File: config.mk
export PLATFORM = asap7
export DESIGN_NAME = projective_transform_param
export DESIGN_NICKNAME = d
export VERILOG_FILES = /design/src/rtl/pt_pkg.sv /design/src/rtl/pt_out_fifo.sv /design/src/rtl/projective_transform_param.sv
export SDC_FILE = /design/constraint.sdc
export NUM_CORES = 2
export LEC_CHECK = 0
export ABC_CLOCK_PERIOD_IN_PS = 1659
export BUFFER_PORTS_ARGS = -buffer_cell BUFx4_ASAP7_75t_R
export CORE_MARGIN = 1
export CORE_UTILIZATION = 45
export CORNER = BC
export CTS_BUF_LIST = BUFx8_ASAP7_75t_R
export CTS_CLUSTER_SIZE = 28
export DETAILED_ROUTE_END_ITERATION = 8
export PLACE_DENSITY_LB_ADDON = 0.3
export RECOVER_POWER = 25
export SYNTH_ARGS = -nofsm -noshare
export SYNTH_HDL_FRONTEND = slang
export SYNTH_HIERARCHICAL = 1
export SYNTH_MINIMUM_KEEP_SIZE = 0
export SYNTH_SLANG_ARGS = --single-unit
File: constraint.sdc
# times in ps, capacitances in fF
create_clock -name clk -period 1659 [get_ports clk]
set_input_delay 82.95 -clock clk [delete_from_list [all_inputs] [get_ports clk]]
set_output_delay 82.95 -clock clk [all_outputs]
set_load 3 [all_outputs]
File: src/rtl/pt_pkg.sv
// Shared types for the projective transform family: FSM states, pipeline depth, corner record.
package pt_pkg;

  typedef enum logic [1:0] {
    IDLE,
    RUN,
    DRAIN
  } state_t;

  localparam int unsigned PIPE_LAT = 4;
  localparam int unsigned CORNER_W = 16;

  typedef struct packed {
    logic [CORNER_W-1:0] x;
    logic [CORNER_W-1:0] y;
  } corner_t;

endpackage

File: src/rtl/pt_out_fifo.sv
// Synchronous FIFO with occupancy count; head reads as zero while empty.
module pt_out_fifo #(
  parameter int unsigned WIDTH = 8,
  parameter int unsigned DEPTH = 8
) (
  input  logic                     clk,
  input  logic                     reset_n,
  input  logic                     flush,
  input  logic                     wr_en,
  input  logic [WIDTH-1:0]         wr_data,
  input  logic                     rd_en,
  output logic [WIDTH-1:0]         rd_data,
  output logic                     empty,
  output logic [$clog2(DEPTH):0]   count
);

  localparam int unsigned AW = $clog2(DEPTH);

  logic [WIDTH-1:0] mem [DEPTH];
  logic [AW-1:0]    wr_ptr, rd_ptr;
  logic             full, push, pop;

  assign empty   = (count == '0);
  assign full    = (count == (AW+1)'(DEPTH));
  assign push    = wr_en && !full;
  assign pop     = rd_en && !empty;
  assign rd_data = empty ? '0 : mem[rd_ptr];

  always_ff @(posedge clk) begin
    if (!reset_n || flush) begin
      wr_ptr <= '0;
      rd_ptr <= '0;
      count  <= '0;
    end else begin
      if (push) wr_ptr <= wr_ptr + 1'b1;
      if (pop)  rd_ptr <= rd_ptr + 1'b1;
      count <= count + {{AW{1'b0}}, push} - {{AW{1'b0}}, pop};
    end
  end

  always_ff @(posedge clk) begin
    if (push) mem[wr_ptr] <= wr_data;
  end

endmodule

File: src/rtl/projective_transform_param.sv
// Maps a 2^SRC_W_LOG2 x 2^SRC_H_LOG2 source raster into quadrilateral A-B-C-D (bilinear),
// with a 4-stage non-stalling datapath feeding a clipped, backpressured output FIFO.
module projective_transform_param
  import pt_pkg::*;
#(
  parameter int unsigned PIXEL_W    = 18,
  parameter int unsigned SRC_W_LOG2 = 9,
  parameter int unsigned SRC_H_LOG2 = 8,
  parameter int unsigned DST_XW     = 10,
  parameter int unsigned DST_YW     = 9,
  parameter int unsigned DST_W      = 640,
  parameter int unsigned DST_H      = 480,
  parameter int unsigned FIFO_DEPTH = 8
) (
  input  logic               clk,
  input  logic               reset_n,
  input  logic               frame_flag,
  input  logic               corners_flag,
  input  logic [DST_XW-1:0]  a_x, b_x, c_x, d_x,
  input  logic [DST_YW-1:0]  a_y, b_y, c_y, d_y,
  input  logic               ptflag,
  input  logic [PIXEL_W-1:0] pixel,
  input  logic               pixel_flag,
  output logic               request_pixel,
  output logic [PIXEL_W-1:0] pt_pixel_write,
  output logic [DST_XW-1:0]  pt_x,
  output logic [DST_YW-1:0]  pt_y,
  output logic               pt_wr,
  input  logic               pt_ready,
  output logic               busy,
  output logic               frame_done
);

  localparam int unsigned PW = CORNER_W + SRC_W_LOG2 + SRC_H_LOG2 + 4;
  localparam int unsigned FW = PIXEL_W + DST_YW + DST_XW;
  localparam int unsigned CW = $clog2(FIFO_DEPTH) + 1;

  typedef logic signed [PW-1:0] sval_t;

  function automatic sval_t ext(input logic [CORNER_W-1:0] c);
    return sval_t'({{(PW-CORNER_W){1'b0}}, c});
  endfunction

  function automatic sval_t lerp(input sval_t p0, input sval_t p1, input sval_t t,
                                 input int unsigned sh);
    return p0 + (((p1 - p0) * t) >>> sh);
  endfunction

  state_t state, state_next;
  corner_t in_c [4];
  corner_t sh   [4];
  corner_t act  [4];

  logic                  mode;
  logic [SRC_W_LOG2-1:0] u, u1, u2;
  logic [SRC_H_LOG2-1:0] v, v1;
  logic [PIXEL_W-1:0]    pix1, pix2, pix3, pix4;
  sval_t                 lx2, ly2, rx2, ry2, lx3, ly3, px3, py3, x4, y4;
  logic [PIPE_LAT-1:0]   vld;
  logic [CW-1:0]         fifo_count;
  logic [FW-1:0]         head;
  logic                  fifo_empty, accept, last, drained, clip, push, pop, req_next;
  int unsigned           occ_next;

  assign in_c[0] = {CORNER_W'(a_x), CORNER_W'(a_y)};
  assign in_c[1] = {CORNER_W'(b_x), CORNER_W'(b_y)};
  assign in_c[2] = {CORNER_W'(c_x), CORNER_W'(c_y)};
  assign in_c[3] = {CORNER_W'(d_x), CORNER_W'(d_y)};

  assign accept  = request_pixel && pixel_flag && (state == RUN) && !frame_flag;
  assign last    = (&u) && (&v);
  assign drained = (vld == '0) && (fifo_count == '0);
  assign clip    = (x4 >= sval_t'(DST_W)) || (y4 >= sval_t'(DST_H));
  assign push    = vld[PIPE_LAT-1] && !clip;
  assign pop     = pt_wr && pt_ready;

  always_comb begin
    state_next = state;
    case (state)
      IDLE:    if (frame_flag) state_next = RUN;
      RUN:     if (frame_flag) state_next = RUN;
               else if (accept && last) state_next = DRAIN;
      DRAIN:   if (frame_flag) state_next = RUN;
               else if (drained) state_next = IDLE;
      default: state_next = IDLE;
    endcase
  end

  // Occupancy after this edge; a registered request may then admit exactly one more result.
  always_comb begin
    occ_next = 0;
    if (!frame_flag)
      occ_next = 32'(fifo_count) + 32'(push) + 32'(accept)
               + 32'($countones(vld[PIPE_LAT-2:0])) - 32'(pop);
    req_next = (state_next == RUN) && (occ_next <= FIFO_DEPTH - 1);
  end

  always_ff @(posedge clk) begin
    if (!reset_n) begin
      state         <= IDLE;
      request_pixel <= 1'b0;
      busy          <= 1'b0;
      frame_done    <= 1'b0;
      mode          <= 1'b0;
      u             <= '0;
      v             <= '0;
      vld           <= '0;
      sh            <= '{default: '0};
      act           <= '{default: '0};
    end else begin
      state         <= state_next;
      request_pixel <= req_next;
      busy          <= (state_next != IDLE);
      frame_done    <= (state == DRAIN) && (state_next == IDLE);
      if (corners_flag) sh <= in_c;
      if (frame_flag) begin
        act  <= corners_flag ? in_c : sh;
        mode <= ptflag;
        u    <= '0;
        v    <= '0;
        vld  <= '0;
      end else begin
        vld <= {vld[PIPE_LAT-2:0], accept};
        if (accept) begin
          u <= u + 1'b1;
          if (&u) v <= v + 1'b1;
        end
      end
    end
  end

  // Bypass collapses both edges onto (u,v) so later stages need no mode awareness.
  always_ff @(posedge clk) begin
    u1   <= u;
    v1   <= v;
    pix1 <= pixel;
    u2   <= u1;
    pix2 <= pix1;
    if (mode) begin
      lx2 <= lerp(ext(act[0].x), ext(act[3].x), sval_t'(v1), SRC_H_LOG2);
      ly2 <= lerp(ext(act[0].y), ext(act[3].y), sval_t'(v1), SRC_H_LOG2);
      rx2 <= lerp(ext(act[1].x), ext(act[2].x), sval_t'(v1), SRC_H_LOG2);
      ry2 <= lerp(ext(act[1].y), ext(act[2].y), sval_t'(v1), SRC_H_LOG2);
    end else begin
      lx2 <= sval_t'(DST_XW'(u1));
      rx2 <= sval_t'(DST_XW'(u1));
      ly2 <= sval_t'(DST_YW'(v1));
      ry2 <= sval_t'(DST_YW'(v1));
    end
    lx3  <= lx2;
    ly3  <= ly2;
    px3  <= (rx2 - lx2) * sval_t'(u2);
    py3  <= (ry2 - ly2) * sval_t'(u2);
    pix3 <= pix2;
    x4   <= lx3 + (px3 >>> SRC_W_LOG2);
    y4   <= ly3 + (py3 >>> SRC_W_LOG2);
    pix4 <= pix3;
  end

  pt_out_fifo #(
    .WIDTH (FW),
    .DEPTH (FIFO_DEPTH)
  ) u_fifo (
    .clk     (clk),
    .reset_n (reset_n),
    .flush   (frame_flag),
    .wr_en   (push),
    .wr_data ({pix4, DST_YW'(y4), DST_XW'(x4)}),
    .rd_en   (pt_ready),
    .rd_data (head),
    .empty   (fifo_empty),
    .count   (fifo_count)
  );

  assign pt_wr = !fifo_empty;
  assign {pt_pixel_write, pt_y, pt_x} = head;

endmodule

## After elaboration in Yosys (flattened, before gate mapping)

Memories as Yosys holds them, arrays and structs flattened. A register that Yosys moved wholly into a read port is not among the register bits.
Cells that the tools add are included.

- Register bits: 653
- Latch bits: 0
- RAM bits: 296
- Bits in read-only memories: 0
- Output and inout bits: 41
- Word-level logic and storage cells: 131
- Memories: 1

Memories:

| memory | words | width | read ports | clocked after memory_dff | wr ports | line | source |
|---|---|---|---|---|---|---|---|
| u_fifo.mem | 8 | 37 | 1 | 1 | 1 | pt_out_fifo.sv:19 | `logic [WIDTH-1:0] mem [DEPTH];` |

- Add/subtract/negate cells: 24
- Multiply operators: 6
- Divide/modulo/power cells: 0
- Order comparisons: 3
- Equality and inequality tests: 4
- Shifts and indexed selects: 0
- Mux-type cells: 17
- Bitwise gates (word level): 1
- Reductions and logical operators: 27

Operators with widths:

| operator | count |
|---|---|
| two-way mux 128 bit | 1 |
| multiplier 17 x 9 -> 26 bit | 4 |
| adder 17 x 18 -> 19 bit | 4 |
| multiplier 37 x 10 -> 37 bit | 2 |
| subtractor 16 x 16 -> 17 bit | 4 |
| adder 19 x 28 -> 29 bit | 2 |
| subtractor 19 x 19 -> 20 bit | 2 |
| greater-or-equal comparator 37 x 10 -> 1 bit, second input constant | 1 |
| greater-or-equal comparator 37 x 11 -> 1 bit, second input constant | 1 |
| two-way mux 37 bit | 1 |
| <= comparator 32 x 3 -> 1 bit, second input constant | 1 |
| two-way mux 32 bit | 1 |
| two-way mux 9 bit | 2 |
| two-way mux 8 bit | 2 |
| logical AND 1 bit | 11 |
| two-way mux 2 bit | 5 |
| AND reduction 10 bit | 1 |
| adder 9 x 1 -> 9 bit, second input constant | 1 |
| AND reduction 9 bit | 1 |
| adder 8 x 1 -> 8 bit, second input constant | 1 |
| logical NOT 4 bit | 2 |
| AND reduction 8 bit | 1 |
| subtractor 7 x 1 -> 8 bit | 1 |
| adder 6 x 3 -> 7 bit | 1 |
| 19 further kinds | 29 |

## Depth between registers and ports, before layout

- Word-level depth: 11
- Depth in mapped cells: 41

## By module

The synthesis kept the hierarchy.

Modules (own cells, without submodules):

| module | times used | cells an instance | area each (um^2) | sequential area each (um^2) |
|---|---|---|---|---|
| projective_transform_param | 1 | 7535 | 904.762 | 177.584 |
| pt_out_fifo | 1 | 1789 | 217.315 | 90.104 |

## Worst setup path after synthesis

No wires, ideal clock.

- Path type: register -> register
- Start point: reg ly2[0]
- End point: reg py3[28]
- Setup time: 15.1 ps
- Arrival time: 979.9 ps
- Required time: 1643.9 ps
- Setup slack: 664.1 ps
- Cell stages (with the launch flop): 41
- Path buffers: 1
- Period minus slack after synthesis: 994.9 ps
- Cell sequence: DFFHQNx1 > INVx1 > AND2x2 > FAx1 > MAJx2 > MAJx2 > MAJx2 > MAJx2 > MAJx2 > MAJx2 > MAJx2 > AOI221x1 > NOR2x1 > MAJx2 > MAJx2 > MAJx2 > MAJx2 > INVx1 > (+5 left out) > FAx1 > FAx1 > INVx1 > FAx1 > INVx1 > FAx1 > INVx1 > FAx1 > XOR2x2 > AND4x1 > INVx1 > AO21x1 > OA21x2 > MAJx2 > MAJx2 > OA21x2 > OA21x2 > XNOR2x2

- Word-level cells in the longest chain between the ends: 2

RTL lines:

| element | line | source |
|---|---|---|
| start, declared | projective_transform_param.sv:58 | `sval_t lx2, ly2, rx2, ry2, lx3, ly3, px3, py3, x4, y4;` |
| start signal, assigned | projective_transform_param.sv:141 | `ly2 <= lerp(ext(act[0].y), ext(act[3].y), sval_t'(v1), SRC_H_LOG2);` |
| start signal, assigned | projective_transform_param.sv:147 | `ly2 <= sval_t'(DST_YW'(v1));` |
| subtractor 19 x 19 -> 20 bit | projective_transform_param.sv:153 | `py3 <= (ry2 - ly2) * sval_t'(u2);` |
| multiplier 37 x 10 -> 37 bit | projective_transform_param.sv:153 |  |
| end signal, assigned | projective_transform_param.sv:153 |  |
| end, declared | projective_transform_param.sv:58 |  |

No other way between the ends.
A chain may end at the register's enable or synchronous reset.

## Worst setup path in the final report

Same ends and word-level chain as after synthesis.

==> summary.md <==
The master cell of the clock root buffer is BUFx8. TritonCTS built the clock tree. The final antenna-violating net count was 0. The clock transition at the registers of the reported paths was 12 ps.

The count of final setup violators was 0. The tool flagged a number of max-cap violations equal to 0. The first TritonRoute pass finished after 7 iterations. Across all layers, the routed design uses 74800 vias. STA classifies the critical path endpoint as a flop. The tools report the count of clock tree sinks as 918.

The count of buffers from port buffering was 141; the final-stage net count was 9926. The logs give 9324 for the post-synthesis instance total and 3 for the deepest level of the CTS H-tree. The most frequent cell on the critical path is MAJx2. Wires add up to 24800 µm.

Iteration-0 DRC count of the detailed router: 1564. The checks that failed: max-slew violations. The run gives 2480 µm² as the total core area. Setup repair after global routing left no endpoint under its margin. For the pin with the worst max-slew slack, the measured transition is 434 ps. The flop and latch count out of synthesis is 918, and the area enclosed by the die boundary is 2700 µm². The DRC violations left is 0, and the final cell area excluding filler cells is 1150 µm². The share of final-layout standard cells stronger than drive strength 1 is 0.336, and the setup TNS after final layout is 0 ps. Detailed placement HPWL: 18200 µm. In the final routing, the length of wire on M2 measures 9080 µm. Die outline height: 51.9 µm. At the worst endpoint, the required time is 1732 ps.

The synthesis-to-layout area growth came out at 2.16%. The flow ran to the end, but the final reports show violations. The final max-slew violation count was 77. Leaving out fill and tap cells, the most frequent cells in the layout are INVx1 (1813), DFFHQNx1 (906), FAx1 (685), NOR2x1 (662), XNOR2x2 (570).

Wire segments on M4 add up to 2290 µm in the final route. The largest individual stage delay along the critical path comes from the cell FAx1. The async set-or-reset flop fraction in the synthesized netlist was 0; the endpoint arrival time on the critical path was 1221 ps. The run gives 13000 µm as the wire length on M3. The net count after synthesis was 10100; the clock skew after layout was 10.9 ps. The remaining global-route overflow was 0; the cell area after technology mapping was 1120 µm².

The count of final hold-check violations was 0. The library cell used most frequently in the layout, excluding fill and tap cells, is INVx1. Share of the clock period used by the worst path: 0.692. The routed length per instance came out at 2.56 µm. IR analysis of the VDD net gives a maximum drop of 1.20 mV. The number of clock buffers added by TritonCTS is 109. The power per unit of standard cell area was 1760 nW/µm²; the count of unique library cells instantiated by Yosys was 53.

The first global-routing pass estimated 37900 µm of wire. Starting density of the core: 0.453. The floorplan has 184 rows. Number of global-route vias before repair: 70100. The number of inserted diodes was 0. The worst hold path belongs to the class in2reg. For the worst-skew pair, the clock arrives at the later sink with an insertion delay of 87 ps. The number of warnings issued by yosys came out at 33.

The maximum achievable frequency was 0.872 GHz; the final estimated routing congestion in global placement was 0.601. Subtracting the final worst setup slack from the clock period gives 1147 ps. In this run the worst path has a maximum fanout of 14. The tools report the global-route usage over all layers as 0.109.

In the routed layout, each cell is associated on average with a via count of 7.72. For the leakage power, the log shows 850 nW. Entering global routing, the biggest net connects 110 pins. The share of synthesized area occupied by flip-flops and latches was 0.239; the I/O pin total was 142. In this run the mean area of a mapped cell was 0.120 µm². Prevailing post-synth register cell: DFFHQNx1. Gates resized during post-CTS repair numbered 0. The largest single stage delay on the critical path is 174 ps.

The tightest slew margin relative to the limit came out at -0.356. Counting along the longest clock path gives a buffer depth of 3. The worst setup path is launched from a flop. The critical path start-end classification is reg2reg. The run gives 1120 µm² as the cell area reported after detailed placement. Die span in x: 51.9 µm.
registers in the layout, indices dropped and copies added, names as in the netlist, 28 cells and up, named ones only:
register,flops
act,128
px3,28
py3,28
sh,128
u_fifo/mem,296
x4,29
y4,29
cell usage after synthesis, drive strengths merged (4+ instances only):
master | instances | area (µm²)
INV | 1793 | 78.6
DFFHQN | 918 | 268
FA | 685 | 140
NOR2 | 668 | 58.7
XNOR2 | 587 | 94.4
BUF | 519 | 39.7
AO21 | 479 | 42.0
OR2 | 418 | 36.7
AND2 | 408 | 35.8
NAND2 | 389 | 34.0
OR3 | 346 | 30.3
OA21 | 321 | 32.8
MAJ | 294 | 38.6
AND3 | 279 | 24.4
OA211 | 245 | 28.6
XOR2 | 223 | 35.8
OA22 | 130 | 19.0
OAI21 | 109 | 12.7
AOI21 | 97 | 11.3
OR4 | 53 | 5.41
AOI22 | 49 | 7.14
AND4 | 43 | 4.39
AO221 | 39 | 5.69
NAND3 | 33 | 5.29
AO22 | 29 | 3.81
AND5 | 24 | 2.97
AO211 | 21 | 4.90
AO32 | 19 | 2.22
AOI211 | 19 | 3.32
OA31 | 18 | 3.94
NOR3 | 12 | 1.92
AO31 | 11 | 2.57
AOI221 | 10 | 2.04
OR5 | 10 | 1.17
OAI22 | 8 | 1.17
OA222 | 7 | 1.22
OA221 | 4 | 0.933
cells by family after synthesis:
group                    share of synthesized area
AND/OR/NAND/NOR                              0.215
buffers and inverters                        0.105
AO/OA/AOI/OAI                                0.166
adder cells (fa/ha/maj)                      0.159
flip-flops                                   0.239
XOR/XNOR                                     0.116
layer usage:
layer,vias to the layer above,part of all wire,global-route usage
M6,0,0.000081,0.000114
M3,4101,0.52,0.240
M7,-,0,0.0000204
M1,27600,-,-
M2,42700,0.37,0.250
M5,2,0.018,0.0141
M4,387,0.092,0.0208
per-stage QoR:
stage               hold WS (ps)  setup slack [ps]  power [mW]  utilization  instances
floorplan                   28.2               664        1.26            -       9324
global placement            28.3               521        1.31        0.450       9457
detailed placement          28.4               507        1.32        0.450       9457
CTS                         1.62               505        2.02        0.462       9685
global route               0.403               477        2.07        0.462       9689
finish                      13.4               512        2.01        0.462       9689
critical path, delay by kind of cell, from the launching register on:
family | cells | cell delay, ps
AOI/OAI and AO/OA | 5 | 90
xor gates and xnor gates | 2 | 64
buffers and inverters | 6 | 71
adders and majority gates | 22 | 751
and+or+nand+nor | 4 | 112
DFF | 1 | 44
layout make-up:
class                   count  area [µm²]
multi-input cells        6094         736
fillers                 12300        1330
well taps                 461        13.4
repair buffers            224        21.3
clock buffers             137        24.0
clock inverters            62        5.04
flip-flops and latches    918         268
inverters                1793        78.6
power by group:
group | internal (mW) | switching (mW)
registers | 0.860 | 0.0267
logic | 0.152 | 0.257
clock network | 0.389 | 0.330
worst paths after layout:
kind,from,end,slack [ps],cells after the start
worst max-delay path,ly2[0]$_DFF_P_,py3[28]$_DFF_P_,512,39
worst min-delay path,pixel[1],pix1[1]$_DFF_P_,13,2
worst max register to register,ly2[0]$_DFF_P_,py3[28]$_DFF_P_,512,39
worst min register to register,pix3[6]$_DFF_P_,pix4[6]$_DFF_P_,23,1
timing repair:
action,4_1_cts,5_1_grt
hold buffers,29,4
endpoints found under the setup margin,0,0
setup buffers,0,0
hold endpoints to repair,18,4
(Power assumes the default switching activity.)
